## src/rtl/vs_tdm_pkg.sv

```systemverilog
// Shared definitions for the TDM serializer/deserializer pair.
// The framing state type and the lane-index width helper live here.
package vs_tdm_pkg;

  typedef enum logic [0:0] {
    TDM_HUNT = 1'b0,
    TDM_RUN  = 1'b1
  } tdm_state_e;

  // Width of a lane index; at least one bit so the counter always has storage
  function automatic int unsigned lane_idx_width(input int unsigned lanes);
    return (lanes > 1) ? $clog2(lanes) : 1;
  endfunction

endpackage

```

## src/rtl/vs_mod_counter.sv

```systemverilog
// Enable-driven modulo-Mod counter with a synchronous load that takes priority.
// Counts 0..Mod-1 and wraps to 0.
module vs_mod_counter #(
  parameter int unsigned Mod = 4,
  parameter int unsigned W   = (Mod > 1) ? $clog2(Mod) : 1
) (
  input  logic         clk_i,
  input  logic         rst_i,
  input  logic         en_i,
  input  logic         load_i,
  input  logic [W-1:0] load_val_i,
  output logic [W-1:0] cnt_o
);

  logic [W-1:0] cnt_q, cnt_d;

  always_comb begin
    cnt_d = cnt_q;
    if (load_i) begin
      cnt_d = load_val_i;
    end else if (en_i) begin
      cnt_d = (cnt_q == W'(Mod - 1)) ? '0 : cnt_q + 1'b1;
    end
  end

  always_ff @(posedge clk_i) begin
    if (rst_i) begin
      cnt_q <= '0;
    end else begin
      cnt_q <= cnt_d;
    end
  end

  assign cnt_o = cnt_q;

endmodule

```

## src/rtl/vs_tdm_demux.sv

```systemverilog
// Round-robin TDM deserializer: aligns on start-of-frame, fills a shadow bank one
// word per lane and publishes each complete frame on registered parallel outputs.
module vs_tdm_demux
  import vs_tdm_pkg::*;
#(
  parameter int unsigned WIDTH = 4,
  parameter int unsigned LANES = 4
) (
  input  logic                   clk,
  input  logic                   reset,
  input  logic                   in_valid,
  input  logic                   in_sof,
  input  logic [WIDTH-1:0]       in_data,
  output logic [LANES*WIDTH-1:0] out_data,
  output logic                   out_valid,
  output logic                   sync_err,
  output logic                   locked
);

  localparam int unsigned IdxW = lane_idx_width(LANES);
  localparam logic [IdxW-1:0] LastIdx = IdxW'(LANES - 1);

  tdm_state_e       state_q, state_d;
  logic [WIDTH-1:0] shadow_q [LANES];
  logic [WIDTH-1:0] shadow_d [LANES];
  logic [WIDTH-1:0] bank_q   [LANES];
  logic             out_valid_q;
  logic             sync_err_q, sync_err_d;
  logic             frame_done;
  logic             cnt_en, cnt_load;
  logic [IdxW-1:0]  lane_idx;

  vs_mod_counter #(
    .Mod (LANES),
    .W   (IdxW)
  ) u_lane_cnt (
    .clk_i      (clk),
    .rst_i      (reset),
    .en_i       (cnt_en),
    .load_i     (cnt_load),
    .load_val_i (IdxW'(1)),
    .cnt_o      (lane_idx)
  );

  always_comb begin
    state_d    = state_q;
    shadow_d   = shadow_q;
    sync_err_d = 1'b0;
    frame_done = 1'b0;
    cnt_en     = 1'b0;
    cnt_load   = 1'b0;
    unique case (state_q)
      TDM_HUNT: begin
        if (in_valid && in_sof) begin
          shadow_d[0] = in_data;
          cnt_load    = 1'b1;
          state_d     = TDM_RUN;
        end
      end
      TDM_RUN: begin
        if (in_valid) begin
          if (in_sof) begin
            // An SOF anywhere but lane 0 aborts the partial frame and restarts it
            shadow_d[0] = in_data;
            cnt_load    = 1'b1;
            sync_err_d  = (lane_idx != '0);
          end else if (lane_idx == '0) begin
            sync_err_d = 1'b1;
            state_d    = TDM_HUNT;
          end else begin
            shadow_d[lane_idx] = in_data;
            cnt_en             = 1'b1;
            frame_done         = (lane_idx == LastIdx);
          end
        end
      end
      default: state_d = TDM_HUNT;
    endcase
  end

  always_ff @(posedge clk) begin
    if (reset) begin
      state_q     <= TDM_HUNT;
      out_valid_q <= 1'b0;
      sync_err_q  <= 1'b0;
      for (int k = 0; k < int'(LANES); k++) begin
        shadow_q[k] <= '0;
        bank_q[k]   <= '0;
      end
    end else begin
      state_q     <= state_d;
      out_valid_q <= frame_done;
      sync_err_q  <= sync_err_d;
      shadow_q    <= shadow_d;
      if (frame_done) begin
        bank_q <= shadow_d;
      end
    end
  end

  for (genvar k = 0; k < int'(LANES); k++) begin : g_pack
    assign out_data[k*WIDTH +: WIDTH] = bank_q[k];
  end

  assign out_valid = out_valid_q;
  assign sync_err  = sync_err_q;
  assign locked    = (state_q == TDM_RUN);

endmodule

```

## config.mk

```make
export PLATFORM = asap7
export DESIGN_NAME = vs_tdm_demux
export DESIGN_NICKNAME = d
export VERILOG_FILES = /design/src/rtl/vs_tdm_pkg.sv /design/src/rtl/vs_mod_counter.sv /design/src/rtl/vs_tdm_demux.sv
export SDC_FILE = /design/constraint.sdc
export NUM_CORES = 1
export LEC_CHECK = 0
export BUFFER_PORTS_ARGS = -buffer_cell BUFx2_ASAP7_75t_R
export CAP_MARGIN = 25
export CORE_MARGIN = 2.5
export CORE_UTILIZATION = 55
export CORNER = BC
export DETAILED_ROUTE_END_ITERATION = 10
export PLACE_DENSITY_LB_ADDON = 0.1
export SYNTH_ARGS = -nofsm -noshare
export SYNTH_HDL_FRONTEND = slang
export SYNTH_SLANG_ARGS = --single-unit
```

## constraint.sdc

```tcl
# times in ps, capacitances in fF
create_clock -name clk -period 230 [get_ports clk]
set_clock_uncertainty 10 [all_clocks]
set_input_delay 23 -clock clk [delete_from_list [all_inputs] [get_ports clk]]
set_output_delay 23 -clock clk [all_outputs]
set_load 5 [all_outputs]
```

==> results of run 1 <==
## per-layer routing
metal / vias up / track usage
M2: 679 / 0.0710
M4: 17 / 0.0283
M5: 0 / 0.0101
M7: - / 0
M6: 0 / 0
M1: 542 / -
M3: 69 / 0.0716
## per-stage QoR
stage                     utilization  power [uW]  instances  setup WS [ps]
after floorplan                     -         251        147           55.2
after global placement          0.661         257        209           41.7
after detailed placement        0.661         257        209           39.5
after CTS                       0.701         416        223           46.4
after global routing            0.701         424        223           40.6
final                           0.701         415        223           43.8
## flip-flops by register name, summed over array words and instances (netlist names)
| signal | count |
|---|---|
| locked | 1 |
| sync_err | 1 |
| out_data | 16 |
| u_lane_cnt.cnt_o | 2 |
| out_valid | 1 |
| shadow_q | 12 |
## synth_stat cells, drive strengths merged
cell / count
DFFHQN: 33
AO22: 8
OA211: 13
INV: 27
AND3: 3
OR5: 2
AOI21: 1
AND5: 2
BUF: 9
NAND2: 16
NOR2: 11
XNOR2: 1
AOI211: 1
AND4: 1
OA21: 10
AND2: 9
## layout make-up
type / count / area [um2]
repair buffers: 35 / 2.60
fillers: 189 / 10.1
inverters: 27 / 1.22
clock buffers: 8 / 0.904
well taps: 42 / 1.22
flip-flops and latches: 33 / 9.62
multi-input cells: 78 / 8.05
## kinds of logic after synthesis
kind of cell	share of synthesized area
AO/OA/AOI/OAI	0.197
XOR/XNOR	0.00808
buffers and inverters	0.109
flip-flops	0.485
AND/OR/NAND/NOR	0.201
## power groups by stage
stage | clock (uW) | sequential [uW] | combinational, uW
6_report | 165 | 220 | 30.4
2_1_floorplan | 0 | 229 | 22.5
3_5_place_dp | 0 | 229 | 28.1
5_1_grt | 172 | 220 | 31.6
4_1_cts | 166 | 220 | 30.4
3_3_place_gp | 0 | 229 | 27.6
## worst register-to-register path, delay by kind of cell, from the launching register on
family | cells | stage delay (ps)
simple gates | 2 | 66
flops | 1 | 52
buf+inv | 1 | 31
compound gates | 1 | 20
## worst max path at each step
stage               slack, ps  depth (start not counted)     endpoint     start
finish                     44                          4  out_data[4]    locked
global route               41                          4  out_data[6]    locked
CTS                        46                          4  out_data[4]    locked
detailed placement         40                          6  out_data[2]  in_valid
global placement           42                          6  out_data[2]  in_valid
floorplan                  55                          4  shadow_q[7]    locked
## repair_timing
item                                   in CTS  in global routing
endpoints found under the hold margin      12                  0
gates resized for setup                     0                  0
hold buffers                                6                  0
==> impl_metrics.sql, run 1 <==
INSERT INTO impl_metrics (metric_group, metric, value, unit) VALUES
('outcome', 'run_status', 'complete, no violations', ''),
('setup_path', 'max_stage_delay', '52', 'ps'),
('floorplan', 'ios', '27', ''),
('routing', 'route.detailed.vias_per_inst', '5.86', ''),
('floorplan', 'die_w', '11.0', 'um'),
('timing', 'finalCriticalPeriod', '186', 'ps'),
('routing', 'routed_wirelength', '361', 'um'),
('routing', 'drc', '0', ''),
('layout', 'post_layout_inst_area', '23.6', 'um2'),
('routing', 'routed-wl-m4', '43', 'um'),
('synthesis', 'synth_top_cell_by_area', 'DFFHQNx1_ASAP7_75t_R', ''),
('power', 'clkPwrFrac', '0.396', ''),
('clock_network', 'cts_post_setup_buffers_inserted', '0', ''),
('timing', 'slew_headroom', '0.803', ''),
('setup_path', 'setup.worst_path.end_class', 'flop', ''),
('layout', 'most-common-layout-cells', 'BUFx2_ASAP7_75t_R (38), DFFHQNx1_ASAP7_75t_R (33), INVx1_ASAP7_75t_R (25), NAND2x1_ASAP7_75t_R (16), OA211x2_ASAP7_75t_R (13)', ''),
('floorplan', 'std_cell_rows', '21', ''),
('synthesis', 'synth.net_count', '155', ''),
('routing', 'm2Wirelength', '132', 'um'),
('min_path', 'hold_endpoint', 'out_data[3]', ''),
('place', 'dpl_cell_area', '22.3', 'um2'),
('layout', 'antennaDiodeCount', '0', ''),
('clock_network', 'cts_buffers', '5', ''),
('setup_path', 'timing.critical_path.cells', 'OR5x1 > BUFx3 > NAND2x1 > OA211x2', ''),
('power', 'leakagePower', '0.0144', 'uW'),
('power', 'swShare', '0.216', ''),
('timing', 'tightest_slew', '63.1', 'ps'),
('layout', 'drive_gt1_frac', '0.442', ''),
('min_path', 'timing.hold.worst.class', 'in2reg', ''),
('run', 'cap_violations', '0', ''),
('routing', 'drtPass1Iterations', '2', ''),
('floorplan', 'design.core.area', '33.7', 'um2'),
('clock_network', 'cts.root.buffer_cell', 'BUFx2_ASAP7_75t_R', ''),
('timing', 'timing_hold_violations_final', '0', ''),
('timing', 'fin_worst_hold_slack', '3.25', 'ps'),
('synthesis', 'seq_area_frac_synth', '0.485', ''),
('grt', 'grt_first_pass_wirelength', '580', 'um'),
('place', 'place.port_buffers', '26', ''),
('setup_path', 'reg2regPathDepth', '4', ''),
('grt', 'grt_pass1_vias', '1255', ''),
('place', 'finalWeightedCongestion', '0.473', ''),
('floorplan', 'fp.dieH', '11.0', 'um'),
('clock_network', 'tritoncts', 'built', ''),
('layout', 'layout-area-overhead-vs-synth', '19.0', '%'),
('clock_network', 'clock_latency', '37', 'ps'),
('place', 'dpl.hpwl', '280', 'um'),
('timing', 'maxSlewViolCount', '0', ''),
('routing', 'top_signal_layer_used', 'M5', ''),
('grt', 'grt-ovfl-total', '0', ''),
('timing', 'rsz0062_at_grt', 'false', ''),
('setup_path', 'path_delay_family', 'simple AND/OR/NAND/NOR gates', ''),
('setup_path', 'critical_path.n_buffers_inverters', '1', ''),
('setup_path', 'worst-path-max-fanout', '14', ''),
('timing', 'min_period_over_period', '0.810', ''),
('synthesis', 'synth_top_area_frac', '0.485', ''),
('synthesis', 'synth.yosys.warnings', '1', ''),
('floorplan', 'initial_utilization', '0.589', ''),
('power', 'power_report.internal_total', '326', 'uW'),
('clock_network', 'clkSlewWorstSetupHoldPaths', '22', 'ps'),
('synthesis', 'synth.lib_cells_used.distinct', '20', ''),
('setup_path', 'worstReg2RegEnd', 'out_data[4]', ''),
('min_path', 'hold_path.startpoint', 'reset', ''),
('power', 'power.share.sequential', '0.531', ''),
('setup_path', 'worst-endpoint-required', '249', 'ps'),
('timing', 'setup_viol', '0', ''),
('synthesis', 'synth.avg_cell_area', '0.135', 'um2'),
('power', 'power.density_cell_area', '17600', 'nW/um2'),
('routing', 'dr_wl_m3', '176', 'um'),
('synthesis', 'synthTopCellsByArea', 'DFFHQNx1_ASAP7_75t_R (48%), OA211x2_ASAP7_75t_R (7.6%), NAND2x1_ASAP7_75t_R (7.1%)', ''),
('power', 'switchingPower', '89.6', 'uW'),
('routing', 'dr_vias', '1307', '');
(Power assumes the default switching activity.)
==> run 2, diff against run 1 <==
--- a/config.mk
+++ b/config.mk
@@ -5,10 +5,11 @@
 export SDC_FILE = /design/constraint.sdc
 export NUM_CORES = 1
 export LEC_CHECK = 0
+export ABC_AREA = 1
 export BUFFER_PORTS_ARGS = -buffer_cell BUFx2_ASAP7_75t_R
 export CAP_MARGIN = 25
 export CORE_MARGIN = 2.5
-export CORE_UTILIZATION = 55
+export CORE_UTILIZATION = 51
 export CORNER = BC
 export DETAILED_ROUTE_END_ITERATION = 10
 export PLACE_DENSITY_LB_ADDON = 0.1
==> constraint.sdc (replaced) <==
# times in ps, capacitances in fF
create_clock -name clk -period 160 [get_ports clk]
set_clock_uncertainty 10 [all_clocks]
set_input_delay 16 -clock clk [delete_from_list [all_inputs] [get_ports clk]]
set_output_delay 16 -clock clk [all_outputs]
set_load 5 [all_outputs]
==> run 2 against run 1 <==
  * Final area up 21%
  * Global-route usage up 0.30 points
  * Register-to-register slack worse by 37 ps
  * Core utilization down 4.3 points
  * Fmax up 21%
  * Critical path depth up 2
==> impl_metrics.sql, run 2 <==
INSERT INTO impl_metrics (metric_group, metric, value, unit) VALUES
('synthesis', 'most_numerous_cell_types_in_the_synthesized_netlist', 'INVx1_ASAP7_75t_R (34), DFFHQNx1_ASAP7_75t_R (33), NOR2x1_ASAP7_75t_R (26)', ''),
('clock_network', 'clock_path_buffers', '2', ''),
('clock_network', 'clock_latency', '36', 'ps'),
('clock_network', 'cts.root.buffer_cell', 'BUFx2_ASAP7_75t_R', ''),
('synthesis', 'ys_async_sr_fraction', '0', ''),
('layout', 'antennaDiodeCount', '0', ''),
('routing', 'dr_vias', '1464', ''),
('layout', 'layout.core_utilization', '0.659', ''),
('clock_network', 'clkSlewWorstSetupHoldPaths', '20', 'ps'),
('clock_network', 'cts_buffers', '5', ''),
('synthesis', 'post_synthesis_cells', '178', ''),
('setup_path', 'cp-start-kind', 'flop', ''),
('floorplan', 'fp.dieH', '11.7', 'um'),
('layout', 'num-fill-cells', '251', ''),
('synthesis', 'synthTopCellsByArea', 'DFFHQNx1_ASAP7_75t_R (41%), OAI21x1_ASAP7_75t_R (10%), NOR2x1_ASAP7_75t_R (9.8%)', ''),
('timing', 'fin_worst_hold_slack', '6.49', 'ps'),
('setup_path', 'crit_path_top_delay_cell', 'DFFHQNx2_ASAP7_75t_R', ''),
('routing', 'route.detailed.vias_per_inst', '5.29', ''),
('layout', 'most-common-layout-cells', 'BUFx2_ASAP7_75t_R (43), INVx1_ASAP7_75t_R (32), DFFHQNx1_ASAP7_75t_R (31), NOR2x1_ASAP7_75t_R (24), OAI21x1_ASAP7_75t_R (20)', ''),
('floorplan', 'design.die.area', '138', 'um2'),
('timing', 'rsz0062_at_grt', 'false', ''),
('synthesis', 'synth.avg_cell_area', '0.130', 'um2'),
('setup_path', 'cp.arrival', '171', 'ps'),
('routing', 'avgRoutedWirePerCell', '1.50', 'um'),
('synthesis', 'synth.lib_cells_used.distinct', '21', ''),
('floorplan', 'initial_utilization', '0.535', ''),
('layout', 'drive_gt1_frac', '0.323', ''),
('synthesis', 'ys_seq_elements', '33', ''),
('setup_path', 'setup.worst_path.end_class', 'flop', ''),
('synthesis', 'synth_top_cell_by_area', 'DFFHQNx1_ASAP7_75t_R', ''),
('outcome', 'run_status', 'complete, no violations', ''),
('setup_path', 'critical_path.n_buffers_inverters', '2', ''),
('timing', 'slew_headroom', '0.856', ''),
('routing', 'drtIter0Drc', '27', ''),
('floorplan', 'std_cell_rows', '24', ''),
('timing', 'maxSlewViolCount', '0', ''),
('setup_path', 'path_delay_family', 'flip-flops', ''),
('layout', 'final_common_cell', 'BUFx2_ASAP7_75t_R', ''),
('synthesis', 'synth_top_area_frac', '0.415', ''),
('routing', 'drt_antenna_net_count', '0', ''),
('run', 'cap_violations', '0', ''),
('layout', 'layout-area-overhead-vs-synth', '23.1', '%'),
('grt', 'largest_net_degree_at_the_start_of_global_routing', '15', ''),
('min_path', 'timing.hold.worst.class', 'in2reg', ''),
('synthesis', 'seq_area_frac_synth', '0.415', ''),
('timing', 'setup_viol', '0', ''),
('layout', 'multiInputGateArea', '11.2', 'um2'),
('grt', 'grt_pass1_vias', '1539', ''),
('place', 'dpl.hpwl', '340', 'um'),
('floorplan', 'design.core.area', '43.4', 'um2'),
('synthesis', 'post-synth-top-count-cell', 'INVx1_ASAP7_75t_R', ''),
('grt', 'grt_usage', '0.0400', ''),
('timing', 'timing_hold_violations_final', '0', ''),
('timing', 'tightest_slew', '46.1', 'ps'),
('floorplan', 'ios', '27', ''),
('layout', 'num-nets-final', '237', ''),
('layout', 'ff_latch_area', '9.65', 'um2'),
('setup_path', 'path_class', 'reg2reg', ''),
('routing', 'drc', '0', ''),
('timing', 'max_clock_freq', '6.51', 'GHz'),
('synthesis', 'synth.yosys.warnings', '1', ''),
('synthesis', 'syn-cell-area', '23.2', 'um2'),
('setup_path', 'worst-endpoint-required', '178', 'ps'),
('clock_network', 'h-tree-depth', '2', ''),
('timing', 'finalCriticalPeriod', '154', 'ps'),
('place', 'place.port_buffers', '26', ''),
('clock_network', 'tritoncts', 'built', ''),
('setup_path', 'max_stage_delay', '49', 'ps'),
('power', 'vdd_ir_drop_max', '3650', 'uV'),
('synthesis', 'synth_top_flop_cell', 'DFFHQNx1_ASAP7_75t_R', ''),
('power', 'power.density_cell_area', '19100', 'nW/um2'),
('grt', 'grt-ovfl-total', '0', ''),
('grt', 'grt_first_pass_wirelength', '711', 'um'),
('routing', 'routed_wirelength', '416', 'um'),
('setup_path', 'worst-path-max-fanout', '6', ''),
('synthesis', 'synth.net_count', '186', ''),
('floorplan', 'die_w', '11.7', 'um'),
('clock_network', 'clock_sink_count', '33', ''),
('timing', 'min_period_over_period', '0.960', ''),
('layout', 'largest_register_ff_count', '16', ''),
('place', 'finalWeightedCongestion', '0.507', ''),
('timing', 'setup_tns', '0', 'ps'),
('setup_path', 'timing.critical_path.cells', 'INVx1 > NOR2x2 > INVx2 > OAI21x1 > NAND2x1 > AOI21x1', ''),
('power', 'leakagePower', '0.0174', 'uW'),
('routing', 'drtPass1Iterations', '4', '');
[run 2: cell types whose count changed in the layout (fill, tap and decap cells not counted), moves of 3 or more]
| cell | delta |
|---|---|
| AOI21x1_ASAP7_75t_R | +16 |
| NOR2x2_ASAP7_75t_R | +3 |
| BUFx2_ASAP7_75t_R | +5 |
| NAND3x1_ASAP7_75t_R | +8 |
| NOR2x1_ASAP7_75t_R | +13 |
| OAI21x1_ASAP7_75t_R | +20 |
| OA211x2_ASAP7_75t_R | -12 |
| BUFx3_ASAP7_75t_R | +10 |
| AO22x1_ASAP7_75t_R | -6 |
| INVx1_ASAP7_75t_R | +7 |
| AND2x2_ASAP7_75t_R | -8 |
| OA21x2_ASAP7_75t_R | -9 |
[run 2: metal layers]
metal / GRT usage / vias to the layer above / wire length [um]
M7: 0 / - / 0
M6: 0 / 0 / 0
M5: 0.0131 / 0 / 18
M4: 0.0233 / 21 / 36
M3: 0.0854 / 50 / 214
M2: 0.0721 / 747 / 147
M1: - / 646 / -
[run 2: path summary, 6_finish.rpt]
kind / start / endpoint / slack [ps] / cells past startpoint
max reg2reg: u_lane_cnt.cnt_o[0] / out_data[11] / 6 / 6
max: u_lane_cnt.cnt_o[0] / out_data[11] / 6 / 6
min reg2reg: out_data[14] / out_data[14] / 25 / 1
min: reset / shadow_q[10] / 6 / 4
[run 2: repair_timing]
action / 4_1_cts / 5_1_grt
setup buffers: 1 / 2
endpoints found under the setup margin: 3 / 16
hold buffers: 11 / 0
hold endpoints to repair: 13 / 0
gates resized for setup: 1 / 2
pin swaps: 0 / 1
[run 2: area by class of cell]
class	instances	share of cell area
clock buffers	7	0.0194
inverters	36	0.0582
multi-input cells	101	0.391
flip-flops and latches	33	0.338
well taps	48	0.0490
repair buffers	52	0.144
[run 2: kinds of logic (layout without fill, tap and decap cells)]
kind of cell           after synthesis  in the layout  synth area share
AOI/OAI and AO/OA                   43             43             0.215
DFF                                 33             33             0.415
and+or+nand+nor                     58             58             0.261
buffers and inverters               44             95             0.109
[run 2: report_power, final]
part	total, uW	switching, uW	internal (uW)	leakage (uW)
clock	164	99.0	65.1	0.000348
combinational	65.1	41.2	23.9	0.0115
sequential	318	3.51	314	0.00551
[run 2: per-stage QoR]
| stage | cells | power, uW | cell area [um2] | setup WS [ps] |
|---|---|---|---|---|
| final | 277 | 547 | 28.6 | 6.44 |
| after global routing | 277 | 561 | 28.6 | 0.0244 |
| after CTS | 275 | 547 | 28.3 | 0.696 |
| after detailed placement | 256 | 386 | 26.9 | -0.340 |
| after global placement | 256 | 385 | 26.9 | 3.95 |
| after floorplan | 178 | 375 | 23.3 | -14.3 |
[run 2: worst register-to-register path, delay by kind of cell, from the launching register on]
family,cells,stage delay (ps)
buffers and inverters,2,32
and+or+nand+nor,2,31
DFF,1,49
AOI/OAI and AO/OA,2,24
==> run 3, diff against run 2 <==
--- a/config.mk
+++ b/config.mk
@@ -9,8 +9,9 @@
 export BUFFER_PORTS_ARGS = -buffer_cell BUFx2_ASAP7_75t_R
 export CAP_MARGIN = 25
 export CORE_MARGIN = 2.5
-export CORE_UTILIZATION = 51
+export CORE_UTILIZATION = 53
 export CORNER = BC
+export CTS_BUF_LIST = BUFx2_ASAP7_75t_R
 export DETAILED_ROUTE_END_ITERATION = 10
 export PLACE_DENSITY_LB_ADDON = 0.1
 export SYNTH_ARGS = -nofsm -noshare
==> run 3 against run 2 <==
  * First-iteration DRC count decreased by 63%
  * Global-route usage decreased by 0.066 points
  * Core utilization rose by 4.0 points
  * Setup slack worse by 2.6 ps
  * Wire length fell by 1.9%
  * Final cell count down 2.2%
  * Critical path depth unchanged
  * Final area fell by 0.77%
  * Critical endpoint is now out_data[9]
==> impl_metrics.sql, run 3 (synthesis results as in run 2) <==
INSERT INTO impl_metrics (metric_group, metric, value, unit) VALUES
('setup_path', 'setup.worst_path.end_class', 'flop', ''),
('setup_path', 'cp-start-kind', 'flop', ''),
('floorplan', 'ios', '27', ''),
('layout', 'drive_gt1_frac', '0.320', ''),
('timing', 'maxSlewViolCount', '0', ''),
('floorplan', 'design.core.area', '40.6', 'um2'),
('layout', 'num-nets-final', '233', ''),
('setup_path', 'critical_path.startpoint', 'locked', ''),
('clock_network', 'cts_buffers', '5', ''),
('power', 'power.density_cell_area', '19000', 'nW/um2'),
('grt', 'grt_first_pass_wirelength', '690', 'um'),
('routing', 'drtIter0Drc', '10', ''),
('clock_network', 'tritoncts', 'built', ''),
('setup_path', 'worst-path-max-fanout', '8', ''),
('power', 'leakagePower', '0.0170', 'uW'),
('place', 'place_inst', '254', ''),
('routing', 'dr_wl_m3', '209', 'um'),
('min_path', 'timing.hold.worst.class', 'in2reg', ''),
('clock_network', 'clock_latency', '38', 'ps'),
('power', 'vdd_ir_drop_max', '5520', 'uV'),
('floorplan', 'initial_utilization', '0.572', ''),
('timing', 'tightest_slew', '42.7', 'ps'),
('place', 'dpl.hpwl', '325', 'um'),
('grt', 'largest_net_degree_at_the_start_of_global_routing', '15', ''),
('timing', 'timing_hold_violations_final', '0', ''),
('setup_path', 'worst-endpoint-required', '179', 'ps'),
('min_path', 'hold_path.startpoint', 'in_data[3]', ''),
('routing', 'm2Wirelength', '144', 'um'),
('grt', 'grt_pass1_vias', '1486', ''),
('floorplan', 'design.die.area', '135', 'um2'),
('routing', 'drt_antenna_net_count', '0', ''),
('routing', 'drc', '0', ''),
('grt', 'grt_usage', '0.0393', ''),
('timing', 'max_clock_freq', '6.40', 'GHz'),
('place', 'place.port_buffers', '26', ''),
('clock_network', 'clock_sink_count', '33', ''),
('timing', 'min_period_over_period', '0.976', ''),
('floorplan', 'die_w', '11.6', 'um'),
('layout', 'layout-area-overhead-vs-synth', '22.2', '%'),
('routing', 'routed_wirelength', '408', 'um'),
('clock_network', 'cts.root.buffer_cell', 'BUFx2_ASAP7_75t_R', ''),
('routing', 'drtPass1Iterations', '2', ''),
('floorplan', 'fp.dieH', '11.6', 'um'),
('layout', 'antennaDiodeCount', '0', ''),
('routing', 'routed-wl-m4', '43', 'um'),
('layout', 'final_common_cell', 'BUFx2_ASAP7_75t_R', ''),
('floorplan', 'std_cell_rows', '23', ''),
('clock_network', 'h-tree-depth', '2', ''),
('clock_network', 'clock_path_buffers', '2', ''),
('setup_path', 'path_class', 'reg2reg', ''),
('timing', 'rsz0062_at_grt', 'true', ''),
('layout', 'largest_register_ff_count', '16', ''),
('layout', 'layout.core_utilization', '0.699', ''),
('setup_path', 'cp.arrival', '175', 'ps'),
('outcome', 'run_status', 'complete, no violations', ''),
('place', 'finalWeightedCongestion', '0.494', ''),
('clock_network', 'clkSlewWorstSetupHoldPaths', '23', 'ps'),
('layout', 'fin_cells', '271', ''),
('routing', 'avgRoutedWirePerCell', '1.51', 'um'),
('grt', 'grt-ovfl-total', '0', ''),
('timing', 'finalCriticalPeriod', '156', 'ps'),
('routing', 'route.detailed.vias_per_inst', '5.56', ''),
('timing', 'slew_headroom', '0.867', ''),
('routing', 'dr_vias', '1508', ''),
('timing', 'setup_viol', '0', ''),
('run', 'cap_violations', '0', ''),
('layout', 'most-common-layout-cells', 'BUFx2_ASAP7_75t_R (40), INVx1_ASAP7_75t_R (31), DFFHQNx1_ASAP7_75t_R (31), NOR2x1_ASAP7_75t_R (24), OAI21x1_ASAP7_75t_R (20)', ''),
('setup_path', 'reg2reg_from', 'locked', '');
## run 3: critical path, cell delays in order (launching register included)
cell and delay (ps):
DFFHQNx2_ASAP7_75t_R 57, INVx3_ASAP7_75t_R 12, NAND3x2_ASAP7_75t_R 11, NOR2x2_ASAP7_75t_R 11
BUFx3_ASAP7_75t_R 22, OAI21x1_ASAP7_75t_R 11, AOI21x1_ASAP7_75t_R 10
## run 3: path summary, 6_finish.rpt
kind	to	slack [ps]	depth (start not counted)
min	out_data[15]	8	5
min reg2reg	out_data[13]	25	1
max reg2reg	out_data[9]	4	6
max	out_data[9]	4	6
## run 3: final cells by class
cell class | count | area, um2
fillers | 201 | 12.2
multi-input cells | 101 | 11.3
flip-flops and latches | 33 | 9.65
repair buffers | 48 | 3.88
inverters | 36 | 1.68
well taps | 46 | 1.34
clock buffers | 6 | 0.437
clock inverters | 1 | 0.0583
## run 3: per-layer routing
metal	share of wire	track usage	vias to the layer above
M5	0.027	0.0114	0
M1	-	-	637
M2	0.35	0.0781	795
M3	0.51	0.0747	59
M7	0	0	-
M6	0	0	0
M4	0.11	0.0282	17
## run 3: power by group
group          internal (uW)  switching [uW]
clock                   52.2             103
sequential               314            4.38
combinational           24.0            41.4
## run 3: per-stage QoR
stage               total power, uW  area (um2)  setup TNS [ps]  setup WS [ps]  hold slack (ps)
global placement                388        26.8               0           1.30             24.9
floorplan                       375        23.3            -167          -14.3             7.31
finish                          539        28.4               0           3.86             7.73
detailed placement              388        26.8           -1.85         -0.998             25.0
CTS                             536        27.9               0          0.620             5.61
global route                    553        28.4           -3.16         -0.871             6.74
## run 3: repair_timing
action,4_1_cts,5_1_grt
hold buffers,8,0
setup buffers,0,2
resized for setup,1,6
pin swaps,1,0
setup endpoints to repair,10,16
hold endpoints to repair,10,0
